--- config.mk ---
export PLATFORM = asap7
export DESIGN_NAME = sblock_cfg_loader
export DESIGN_NICKNAME = d
export VERILOG_FILES = /design/src/rtl/sblock_cfg_loader.sv
export SDC_FILE = /design/constraint.sdc
export NUM_CORES = 1
export LEC_CHECK = 0
export ABC_CLOCK_PERIOD_IN_PS = 260
export BUFFER_PORTS_ARGS = -buffer_cell BUFx2_ASAP7_75t_R
export CAP_MARGIN = 30
export CORE_ASPECT_RATIO = 1.75
export CORE_MARGIN = 1.2
export CORE_UTILIZATION = 40
export CORNER = TC
export CTS_CLUSTER_SIZE = 20
export DETAILED_ROUTE_END_ITERATION = 10
export PLACE_DENSITY = 0.61
export SLEW_MARGIN = 25
export SYNTH_ARGS = -nofsm -noshare
export SYNTH_HDL_FRONTEND = slang
export SYNTH_SLANG_ARGS = --single-unit
export TNS_END_PERCENT = 10
--- constraint.sdc ---
# times in ps, capacitances in fF
create_clock -name clk -period 260 [get_ports clk]
set_input_delay 26 -clock clk [delete_from_list [all_inputs] [get_ports clk]]
set_output_delay 26 -clock clk [all_outputs]
set_load 2 [all_outputs]
--- src/rtl/sblock_cfg_loader.sv ---
// Serial configuration loader for a row of switch blocks.
// Shifts in one config word per block (MSB first), then pulses that block's
// latch enable for WR_HOLD cycles with the word on the shared bits bus,
// followed by one settle cycle for latch hold time.
// Optional feature: define SBLOCK_CFG_PARITY_EN for 19-bit words carrying a
// trailing even-parity bit; a bad word skips its write and sets sticky err.
module sblock_cfg_loader #(
  parameter int unsigned NUM_BLK = 16,
  parameter int unsigned WR_HOLD = 2
) (
  input  logic               clk,
  input  logic               rst_n,
  input  logic               start,
  input  logic               s_valid,
  input  logic               s_data,
  output logic               s_ready,
  output logic [NUM_BLK-1:0] wr_en,
  output logic [17:0]        bits,
  output logic               busy,
  output logic               done,
  output logic               err
);

`ifdef SBLOCK_CFG_PARITY_EN
  localparam int unsigned WordW = 19;
`else
  localparam int unsigned WordW = 18;
`endif
  // Holds every bit of the word except the one arriving this cycle.
  localparam int unsigned SrW   = WordW - 1;
  localparam int unsigned IdxW  = (NUM_BLK > 1) ? $clog2(NUM_BLK) : 1;
  localparam int unsigned CntW  = 5;
  localparam int unsigned HoldW = $clog2(WR_HOLD + 1);

  typedef enum logic [2:0] {StIdle, StShift, StWrite, StSettle, StDone} state_e;

  state_e           state_q, state_d;
  logic [IdxW-1:0]  idx_q, idx_d;
  logic [CntW-1:0]  cnt_q, cnt_d;
  logic [HoldW-1:0] hold_q, hold_d;
  logic [SrW-1:0]   sr_q, sr_d;
  logic [17:0]      bits_q, bits_d;
  logic [17:0]      word_data;
  logic             par_ok;

`ifdef SBLOCK_CFG_PARITY_EN
  logic             err_q, err_d;
  assign word_data = sr_q;
  assign par_ok    = ~^{sr_q, s_data};
  assign err       = err_q;
`else
  assign word_data = {sr_q, s_data};
  assign par_ok    = 1'b1;
  assign err       = 1'b0;
`endif

  // State and datapath registers.
  always_ff @(posedge clk or negedge rst_n) begin
    if (!rst_n) begin
      state_q <= StIdle;
      idx_q   <= '0;
      cnt_q   <= '0;
      hold_q  <= '0;
      sr_q    <= '0;
      bits_q  <= '0;
`ifdef SBLOCK_CFG_PARITY_EN
      err_q   <= 1'b0;
`endif
    end else begin
      state_q <= state_d;
      idx_q   <= idx_d;
      cnt_q   <= cnt_d;
      hold_q  <= hold_d;
      sr_q    <= sr_d;
      bits_q  <= bits_d;
`ifdef SBLOCK_CFG_PARITY_EN
      err_q   <= err_d;
`endif
    end
  end

  // Next-state logic: shift, write, settle sequencing per block.
  always_comb begin
    state_d = state_q;
    idx_d   = idx_q;
    cnt_d   = cnt_q;
    hold_d  = hold_q;
    sr_d    = sr_q;
    bits_d  = bits_q;
`ifdef SBLOCK_CFG_PARITY_EN
    err_d   = err_q;
`endif
    unique case (state_q)
      StIdle: begin
        if (start) begin
          state_d = StShift;
          idx_d   = '0;
          cnt_d   = '0;
`ifdef SBLOCK_CFG_PARITY_EN
          err_d   = 1'b0;
`endif
        end
      end
      StShift: begin
        if (s_valid) begin
          sr_d  = {sr_q[SrW-2:0], s_data};
          cnt_d = cnt_q + CntW'(1);
          if (cnt_q == CntW'(WordW - 1)) begin
            hold_d = '0;
            if (par_ok) begin
              state_d = StWrite;
              bits_d  = word_data;
            end else begin
              // Corrupt word: leave the block's latch untouched.
              state_d = StSettle;
`ifdef SBLOCK_CFG_PARITY_EN
              err_d   = 1'b1;
`endif
            end
          end
        end
      end
      StWrite: begin
        if (hold_q == HoldW'(WR_HOLD - 1)) begin
          state_d = StSettle;
        end else begin
          hold_d = hold_q + HoldW'(1);
        end
      end
      StSettle: begin
        if (idx_q == IdxW'(NUM_BLK - 1)) begin
          state_d = StDone;
        end else begin
          idx_d   = idx_q + IdxW'(1);
          cnt_d   = '0;
          state_d = StShift;
        end
      end
      StDone: begin
        state_d = StIdle;
      end
      default: begin
        state_d = StIdle;
      end
    endcase
  end

  // Outputs decoded from registered state, so reset clears them immediately.
  always_comb begin
    s_ready = (state_q == StShift);
    busy    = (state_q == StShift) || (state_q == StWrite) || (state_q == StSettle);
    done    = (state_q == StDone);
    bits    = bits_q;
    wr_en   = '0;
    for (int unsigned i = 0; i < NUM_BLK; i++) begin
      wr_en[i] = (state_q == StWrite) && (idx_q == IdxW'(i));
    end
  end

endmodule

==> impl_metrics.yaml, run 1 <==
grt:
  grt_max_degree: 50
  grt_usage_pct: 5.91
  first_global_vias: 2410
  grt_pass1_wl_um: 1100
  grt_remaining_overflow: 0
timing:
  slew_headroom_pct: 47.6
  final_hold_viol_count: 0
  rsz0062_at_grt: "yes"
  fmax_mhz: 3410
  fin_ws_ps: -33.3
  period_share_pct: 113
  skew_ps: 3.18
  period_minus_slack_ps: 293
  report.final.slew_viol_count: 0
  worstMarginPinSlew_ps: 168
  setup_viol: 16
route:
  num_vias: 2483
  vias_per_cell: 5.52
  drt-m2-wl_um: 224
  drc: 0
  wl_m4_um: 55
  wl_m3_um: 340
  ant_nets: 0
  drt_iter0_drc: 38
  dr.pass1.iters: 2
  wl_per_cell_um: 1.44
  routed_wl_um: 650
power_and_ir_drop:
  power.density_nw_per_um2: 15800
  peakVddDrop_mv: 3.88
  leakagePower_uw: 0.0379
cts:
  clk_pin_slew_ps: 27
  cts_tree: "done"
  h-tree-depth: 2
  clock-root-buffer: "BUFx4"
  clock_sinks: 49
  worst_skew_pair.late_latency_ps: 58
  cts_buffer_depth: 2
  cts_inserted_buffers: 5
floorplanning:
  die_w_um: 9.65
  rows: 46
  core_area_sq_um: 89.2
  num_io_pins: 43
  dieArea_sq_um: 146
  die_h_um: 15.1
  start_util_pct: 41.3
placed_design:
  preCtsSetupSlack_ps: 12.1
  dp_hpwl_um: 494
  placed_cells: 434
  io_buffers: 41
  gp_congestion: 0.533
critical_path:
  start_kind: "flip-flop"
  r2r_cells: 7
  arrival_ps: 267
  critPathMaxFanout: 4
  cp-end-kind: "output port"
  crit_family: "simple AND/OR/NAND/NOR gates"
  path_buf_inv: 2
  required_ps: 234
  cp_slowest_cell: "DFFASRHQNx1"
  critPathMaxStageDelay_ps: 76
  crit_chain: "INVx3, OR3x2, OR3x1, NOR2x1, BUFx2"
  path_depth: 5
  setup.worst_path.class: "flip-flop to output port"
final_layout:
  stdcell_count: 450
  area_growth_pct: 26.5
  diodes: 0
  final_cell_mix: "DFFASRHQNx1, TIEHIx1, BUFx3"
  n_fill_cell: 521
  drive_above_1_share_pct: 36.3
  finalNetCount: 362
logic_synthesis:
  syn_area_per_cell_sq_um: 0.146
  ys_warn_count: 1
  synth_seq_area_share_pct: 50.4
  netlist_instances: 252
  synth-seq-cells: 49
  async_flop_share_pct: 100
  synth-main-ff-cell: "DFFASRHQNx1"
  synth_cell_types: 31
  synth_area_sq_um: 36.8
min_path:
  hp-class: "input pin to asynchronous set/reset pin"
run_status:
  violations: "negative setup slack"
  status: "complete, but fails checks"
run:
  drv_cap: 0
flip-flops by register name (all words and copies together), names as in the netlist:
name,cells
hold_q,2
bits,18
idx_q,4
state_q,3
sr_q,17
cnt_q,5
through the flow:
| step | power [uW] | hold slack (ps) | area [sq um] | TNS, ps | util [%] |
|---|---|---|---|---|---|
| 2_1_floorplan | 555 | 4.84 | 38.9 | 0 | - |
| 3_3_place_gp | 602 | 53.6 | 44.5 | 0 | 49.9 |
| 3_5_place_dp | 604 | 53.7 | 44.5 | 0 | 49.9 |
| 4_1_cts | 735 | 2.52 | 46.2 | -483 | 51.8 |
| 5_1_grt | 770 | 7.68 | 46.6 | -628 | 52.3 |
| 6_report | 737 | 9.67 | 46.6 | -451 | 52.3 |
where the power goes:
part	total, uW	internal [uW]	switching, uW
Sequential	322	268	53.6
Combinational	291	141	150
Clock	123	51.3	72.1
cells in the mapped netlist (all sizes together), types with 5 or more instances:
master,count,area share [%]
AND5,8,2.5
AND2,21,5.1
AND3,7,1.7
AND4,5,1.5
OR3,6,1.4
NOR2,17,4.0
AO21,18,4.3
BUF,15,4.5
INV,33,4.0
OA21,20,5.5
AOI21,17,5.4
DFFASRHQN,49,50
NAND2,22,5.4
worst min-delay path, delay by kind of cell:
kind | cells | cell delay, ps
buffers and inverters | 3 | 83
path summary, 6_finish.rpt:
path                             from   endpoint  slack, ps
hold reg to reg              sr_q[16]   sr_q[16]         58
setup / recovery           state_q[0]  wr_en[14]        -33
min in group clk              s_valid   cnt_q[2]         18
hold / removal                  rst_n    bits[4]         10
setup reg to reg           state_q[0]   cnt_q[3]          2
max in group asynchronous       rst_n   sr_q[12]        200
kinds of logic after synthesis:
| family | count (synthesis) | share of synthesized area (%) |
|---|---|---|
| simple gates | 90 | 22.7 |
| flops | 49 | 50.4 |
| other cells | 2 | 0.237 |
| compound gates | 62 | 17.7 |
| xor+xnor | 1 | 0.475 |
| buf+inv | 48 | 8.51 |
layer usage:
metal  global-route usage (%)  part of all wire (%)
M5                       2.65                   4.5
M6                          0                     0
M7                          0                     0
M4                       2.55                   8.5
M3                       12.4                    52
M2                       11.2                    34
timing repair:
action	4_1_cts	5_1_grt
setup buffers	4	0
setup endpoints to repair	17	29
hold buffers	2	2
hold endpoints to repair	3	8
gates resized for setup	20	6
cloned	0	0
pin swaps	8	5
layout make-up:
type                       count  area (sq um)  area share, %
clock buffer                   6         0.685           1.47
clock inverter                 2         0.160          0.344
inverter                      33          1.49           3.19
multi-input combinational    153          15.4           33.0
sequential                    49          18.6           39.8
tap                           92          2.68           5.76
tie                           50          2.19           4.69
timing repair buffer          65          5.45           11.7
Note: power is estimated with default switching activity, not from simulation.
==> inputs of run 2 (changes only) <==
--- a/config.mk
+++ b/config.mk
@@ -5,6 +5,7 @@
 export SDC_FILE = /design/constraint.sdc
 export NUM_CORES = 1
 export LEC_CHECK = 0
+export ABC_AREA = 1
 export ABC_CLOCK_PERIOD_IN_PS = 260
 export BUFFER_PORTS_ARGS = -buffer_cell BUFx2_ASAP7_75t_R
 export CAP_MARGIN = 30
@@ -15,7 +16,7 @@
 export CTS_CLUSTER_SIZE = 20
 export DETAILED_ROUTE_END_ITERATION = 10
 export PLACE_DENSITY = 0.61
-export SLEW_MARGIN = 25
+export SLEW_MARGIN = 10
 export SYNTH_ARGS = -nofsm -noshare
 export SYNTH_HDL_FRONTEND = slang
 export SYNTH_SLANG_ARGS = --single-unit
==> impl_metrics.yaml, run 2 <==
critical_path:
  r2r-end: "idx_q[3]"
  rrSetupSlack_ps: 5
  required_ps: 234
  regToRegStartpoint: "state_q[0]"
  crit_start: "state_q[2]"
  setup.worst_path.class: "flip-flop to output port"
  arrival_ps: 252
  cp-end-kind: "output port"
  start_kind: "flip-flop"
  critPathMaxFanout: 5
  cp-endpoint: "wr_en[7]"
  r2r_cells: 8
logic_synthesis:
  synth.most_common_cell: "INVx1"
  synth_xor_area_share_pct: 0.800
  synth-main-ff-cell: "DFFASRHQNx1"
  netlist_instances: 288
  synthTopCellsByArea: "DFFASRHQNx1, OAI21x1, NOR2x1, INVx1, AO21x1"
  synth-compound-area-share_pct: 16.3
  synth_seq_area_share_pct: 46.3
  synth_comb_area_leader: "simple AND/OR/NAND/NOR gates"
  syn_area_per_cell_sq_um: 0.139
  async_flop_share_pct: 100
  synthTopCellsByCount: "INVx1, DFFASRHQNx1, NOR2x1"
  synthAdderAreaFrac_pct: 0
  synthSimpleGateAreaFrac_pct: 27.0
  synth_cell_types: 29
  synth.top_cell.area_share_pct: 46.3
  ys_warn_count: 1
  synth_area_sq_um: 40.1
  synth-seq-cells: 49
  yosysTopAreaCell: "DFFASRHQNx1"
final_layout:
  largest_register_ffs: 18
  area_growth_pct: 29.6
  final_cell_mix: "DFFASRHQNx1, TIEHIx1, INVx1"
  diodes: 0
  final_area_sq_um: 51.9
  drive_above_1_share_pct: 31.1
  finalNetCount: 406
route:
  drc: 0
  vias_per_cell: 5.26
  drt-m2-wl_um: 228
  wl_m3_um: 392
  dr.pass1.iters: 4
  num_vias: 2617
  ant_nets: 0
  wl_m4_um: 36
  routed_wl_um: 684
  drt_iter0_drc: 39
  wl_per_cell_um: 1.37
timing:
  whs_ps: -0.881
  period_share_pct: 107
  period_minus_slack_ps: 278
  worstMarginPinSlew_ps: 128
  setup_viol: 17
  rsz0062_at_grt: "yes"
  slew_headroom_pct: 59.9
  skew_ps: 3.36
  fmax_mhz: 3590
  final_hold_viol_count: 3
  report.final.slew_viol_count: 0
  fin_ws_ps: -18.4
floorplanning:
  die_h_um: 15.6
  start_util_pct: 41.2
  rows: 48
  num_io_pins: 43
  die_w_um: 9.97
  dieArea_sq_um: 156
  core_area_sq_um: 97.3
cts:
  cts_inserted_buffers: 5
  cts_tree: "done"
  clock_sinks: 49
  worst_skew_pair.late_latency_ps: 58
  h-tree-depth: 2
  cts_buffer_depth: 2
  clock-root-buffer: "BUFx4"
  clk_pin_slew_ps: 27
placed_design:
  gp_congestion: 0.513
  preCtsSetupSlack_ps: 4.16
  dpl_cell_area_sq_um: 48.8
  io_buffers: 41
  dp_hpwl_um: 533
power_and_ir_drop:
  power_uw: 788
  peakVddDrop_mv: 3.35
  leakagePower_uw: 0.0432
  power.density_nw_per_um2: 15200
run_status:
  status: "complete, but fails checks"
  violations: "negative hold slack, negative setup slack"
grt:
  grt_usage_pct: 5.70
  first_global_vias: 2608
  grt_pass1_wl_um: 1160
  grt_max_degree: 29
  grt_remaining_overflow: 0
run:
  drv_cap: 0
min_path:
  hp-class: "input pin to asynchronous set/reset pin"
run 2: changes by cell type after synthesis, sizes merged, moves of 9 or more:
cell / before / now
AOI21: 17 / 4
AND2: 21 / 12
OAI21: 2 / 34
NAND2: 22 / 33
NOR2: 17 / 39
INV: 33 / 53
OA21: 20 / 0
run 2: kinds of logic after synthesis:
group	after synthesis
flops	49
compound gates	62
other cells	2
buf+inv	66
simple gates	107
xor+xnor	2
run 2: power by group:
part | internal (uW) | switching, uW | leakage [uW] | total (uW)
Sequential | 245 | 38.3 | 0.00837 | 283
Combinational | 149 | 232 | 0.0339 | 381
Clock | 53.2 | 70.8 | 0.000981 | 124
Total | 447 | 341 | 0.0432 | 788
run 2: worst max-delay path: stages (launching register included):
cell	delay [ps]
DFFASRHQNx1	68
BUFx6f	25
NAND3x2	18
INVx3	14
AND3x4	28
AND2x2	21
BUFx6f	17
run 2: worst min path at each step:
stage	start	end	slack (ps)
final	rst_n	bits[12]	-0.9
after global routing	rst_n	bits[12]	-0.08
after CTS	rst_n	bits[12]	1
after detailed placement	rst_n	bits[12]	53
after global placement	rst_n	bits[12]	53
after floorplan	rst_n	bits[0]	5
run 2: metrics by stage:
stage	std cells	utilization, %	TNS (ps)	hold slack [ps]
4_1_cts	497	52.8	-275	1.47
6_report	498	53.4	-246	-0.881
3_3_place_gp	483	50.1	0	52.8
3_5_place_dp	483	50.1	0	52.7
5_1_grt	498	53.4	-442	-0.0778
2_1_floorplan	336	-	-38.1	4.84
run 2: area by class of cell:
type                       instances  area (sq um)
fill                             559          45.3
multi-input combinational        171          18.6
sequential                        49          18.6
timing repair buffer              71          6.46
tap                               96          2.80
inverter                          53          2.48
tie                               50          2.19
clock buffer                       7         0.758
clock inverter                     1        0.0729
run 2: timing repair:
item	CTS	global route
setup buffers	4	1
hold endpoints to repair	28	0
endpoints found under the setup margin	18	24
hold buffers	2	0
pin swaps	2	2
gates resized for setup	35	10
cloned	0	0
run 2: routing by layer:
| metal | part of all wire, % | global-route usage, % |
|---|---|---|
| M7 | 0 | 0 |
| M6 | 0 | 0 |
| M5 | 3.8 | 1.86 |
| M4 | 5.3 | 1.51 |
| M3 | 57 | 13.6 |
| M2 | 33 | 10.3 |
==> inputs of run 3 (changes only) <==
--- a/config.mk
+++ b/config.mk
@@ -6,7 +6,7 @@
 export NUM_CORES = 1
 export LEC_CHECK = 0
 export ABC_AREA = 1
-export ABC_CLOCK_PERIOD_IN_PS = 260
+export ABC_CLOCK_PERIOD_IN_PS = 250
 export BUFFER_PORTS_ARGS = -buffer_cell BUFx2_ASAP7_75t_R
 export CAP_MARGIN = 30
 export CORE_ASPECT_RATIO = 1.75
@@ -15,7 +15,8 @@
 export CORNER = TC
 export CTS_CLUSTER_SIZE = 20
 export DETAILED_ROUTE_END_ITERATION = 10
-export PLACE_DENSITY = 0.61
+export PLACE_DENSITY = 0.63
+export SETUP_SLACK_MARGIN = 50.0
 export SLEW_MARGIN = 10
 export SYNTH_ARGS = -nofsm -noshare
 export SYNTH_HDL_FRONTEND = slang
==> constraint.sdc (replaced) <==
# times in ps, capacitances in fF
create_clock -name clk -period 250 [get_ports clk]
set_input_delay 25 -clock clk [delete_from_list [all_inputs] [get_ports clk]]
set_output_delay 25 -clock clk [all_outputs]
set_load 2 [all_outputs]
==> impl_metrics.yaml, run 3 (synthesis results as in run 2) <==
floorplanning:
  dieArea_sq_um: 156
  rows: 48
  die_w_um: 9.97
  die_h_um: 15.6
  num_io_pins: 43
  start_util_pct: 41.2
  core_area_sq_um: 97.3
min_path:
  hold_end: "state_q[0]"
  hp-class: "input pin to flip-flop"
  hold_depth: 3
  holdCritStartpoint: "s_valid"
grt:
  grt_usage_pct: 5.76
  grt_remaining_overflow: 0
  first_global_vias: 2635
  grt_pass1_wl_um: 1190
  grt_max_degree: 34
route:
  highest_layer: "M5"
  wl_per_cell_um: 1.36
  drt-m2-wl_um: 239
  drc: 0
  drt_iter0_drc: 56
  wl_m3_um: 383
  wl_m4_um: 49
  num_vias: 2651
  ant_nets: 0
  vias_per_cell: 5.21
  dr.pass1.iters: 3
  routed_wl_um: 692
critical_path:
  r2r_cells: 7
  cp_slowest_cell: "DFFASRHQNx1"
  required_ps: 225
  arrival_ps: 255
  regToRegStartpoint: "state_q[1]"
  critPathMaxFanout: 6
  r2r-end: "bits[6]"
  start_kind: "flip-flop"
  cp-end-kind: "output port"
  setup.worst_path.class: "flip-flop to output port"
  critPathMaxStageDelay_ps: 68
  crit_chain: "BUFx6f, NAND3x2, INVx3, AND3x4, AND3x1, BUFx3"
  rrSetupSlack_ps: -3
power_and_ir_drop:
  peakVddDrop_mv: 5.69
  power.density_nw_per_um2: 16100
  leakagePower_uw: 0.0472
final_layout:
  area_growth_pct: 34.3
  diodes: 0
  final_cell_mix: "DFFASRHQNx1, TIEHIx1, INVx1"
  largest_register_ffs: 18
  drive_above_1_share_pct: 34.4
  post-route-util_pct: 55.4
  n_fill_cell: 541
  finalNetCount: 417
placed_design:
  dp_hpwl_um: 523
  io_buffers: 41
  preCtsSetupSlack_ps: -7.56
  gp_congestion: 0.529
cts:
  worst_skew_pair.late_latency_ps: 58
  clk_pin_slew_ps: 28
  cts_buffer_depth: 2
  cts_inserted_buffers: 5
  h-tree-depth: 2
  clock_sinks: 49
  clock-root-buffer: "BUFx4"
  cts_tree: "done"
timing:
  worstMarginPinSlew_ps: 105
  period_minus_slack_ps: 280
  fmax_mhz: 3570
  setup_tns_ps: -431
  skew_ps: 3.35
  report.final.slew_viol_count: 0
  whs_ps: 3.06
  final_hold_viol_count: 0
  rsz0062_at_grt: "yes"
  fin_ws_ps: -30.5
  slew_headroom_pct: 67.2
  setup_viol: 22
  period_share_pct: 112
run:
  drv_cap: 0
run_status:
  status: "complete, but fails checks"
  violations: "negative setup slack"
[run 3: cell count changes in the layout (fill, tap and decap cells not counted), sizes merged]
cell  before  now
BUF       78   89
[run 3: layer usage]
layer	up-vias	track usage [%]
M5	0	1.70
M1	1078	-
M2	1449	11.0
M4	25	2.04
M3	99	13.0
M6	0	0
M7	-	0
[run 3: metrics by stage]
stage	cells	power [uW]	area, sq um
final	509	864	53.8
after global routing	509	897	53.8
after CTS	509	856	53.2
after detailed placement	491	680	49.8
after global placement	491	677	49.8
after floorplan	336	598	42.3
[run 3: worst max-delay path by stage]
stage                     slack (ps)        from   endpoint
after floorplan                  -10  state_q[0]   bits[10]
after global placement            -2  state_q[2]   wr_en[5]
after detailed placement          -8  state_q[2]   wr_en[5]
after CTS                        -33  state_q[2]  wr_en[10]
after global routing             -38  state_q[2]   wr_en[5]
final                            -30  state_q[2]   wr_en[5]
[run 3: power by group]
group | internal, uW | leakage [uW] | switching, uW
Clock | 69.1 | 0.00127 | 77.3
Sequential | 254 | 0.00837 | 38.2
Combinational | 172 | 0.0376 | 253
[run 3: cell type report]
class | instances | area, sq um | share of cell area (%)
multi-input combinational | 171 | 18.9 | 35.1
sequential | 49 | 18.6 | 34.5
timing repair buffer | 82 | 7.87 | 14.6
tap | 96 | 2.80 | 5.20
inverter | 53 | 2.49 | 4.63
tie | 50 | 2.19 | 4.06
clock buffer | 7 | 0.889 | 1.65
clock inverter | 1 | 0.102 | 0.190
[run 3: worst max-delay path, delay by kind of cell (launching register included)]
family                 cells  cell delay (ps)
flip-flops                 1               68
buffers and inverters      3               59
AND/OR/NAND/NOR            3               67
[run 3: repair_timing]
item,CTS,global route
gates resized for setup,40,13
setup endpoints to repair,67,67
pin swaps,23,14
hold endpoints to repair,25,0
hold buffers,4,0
setup buffers,6,0
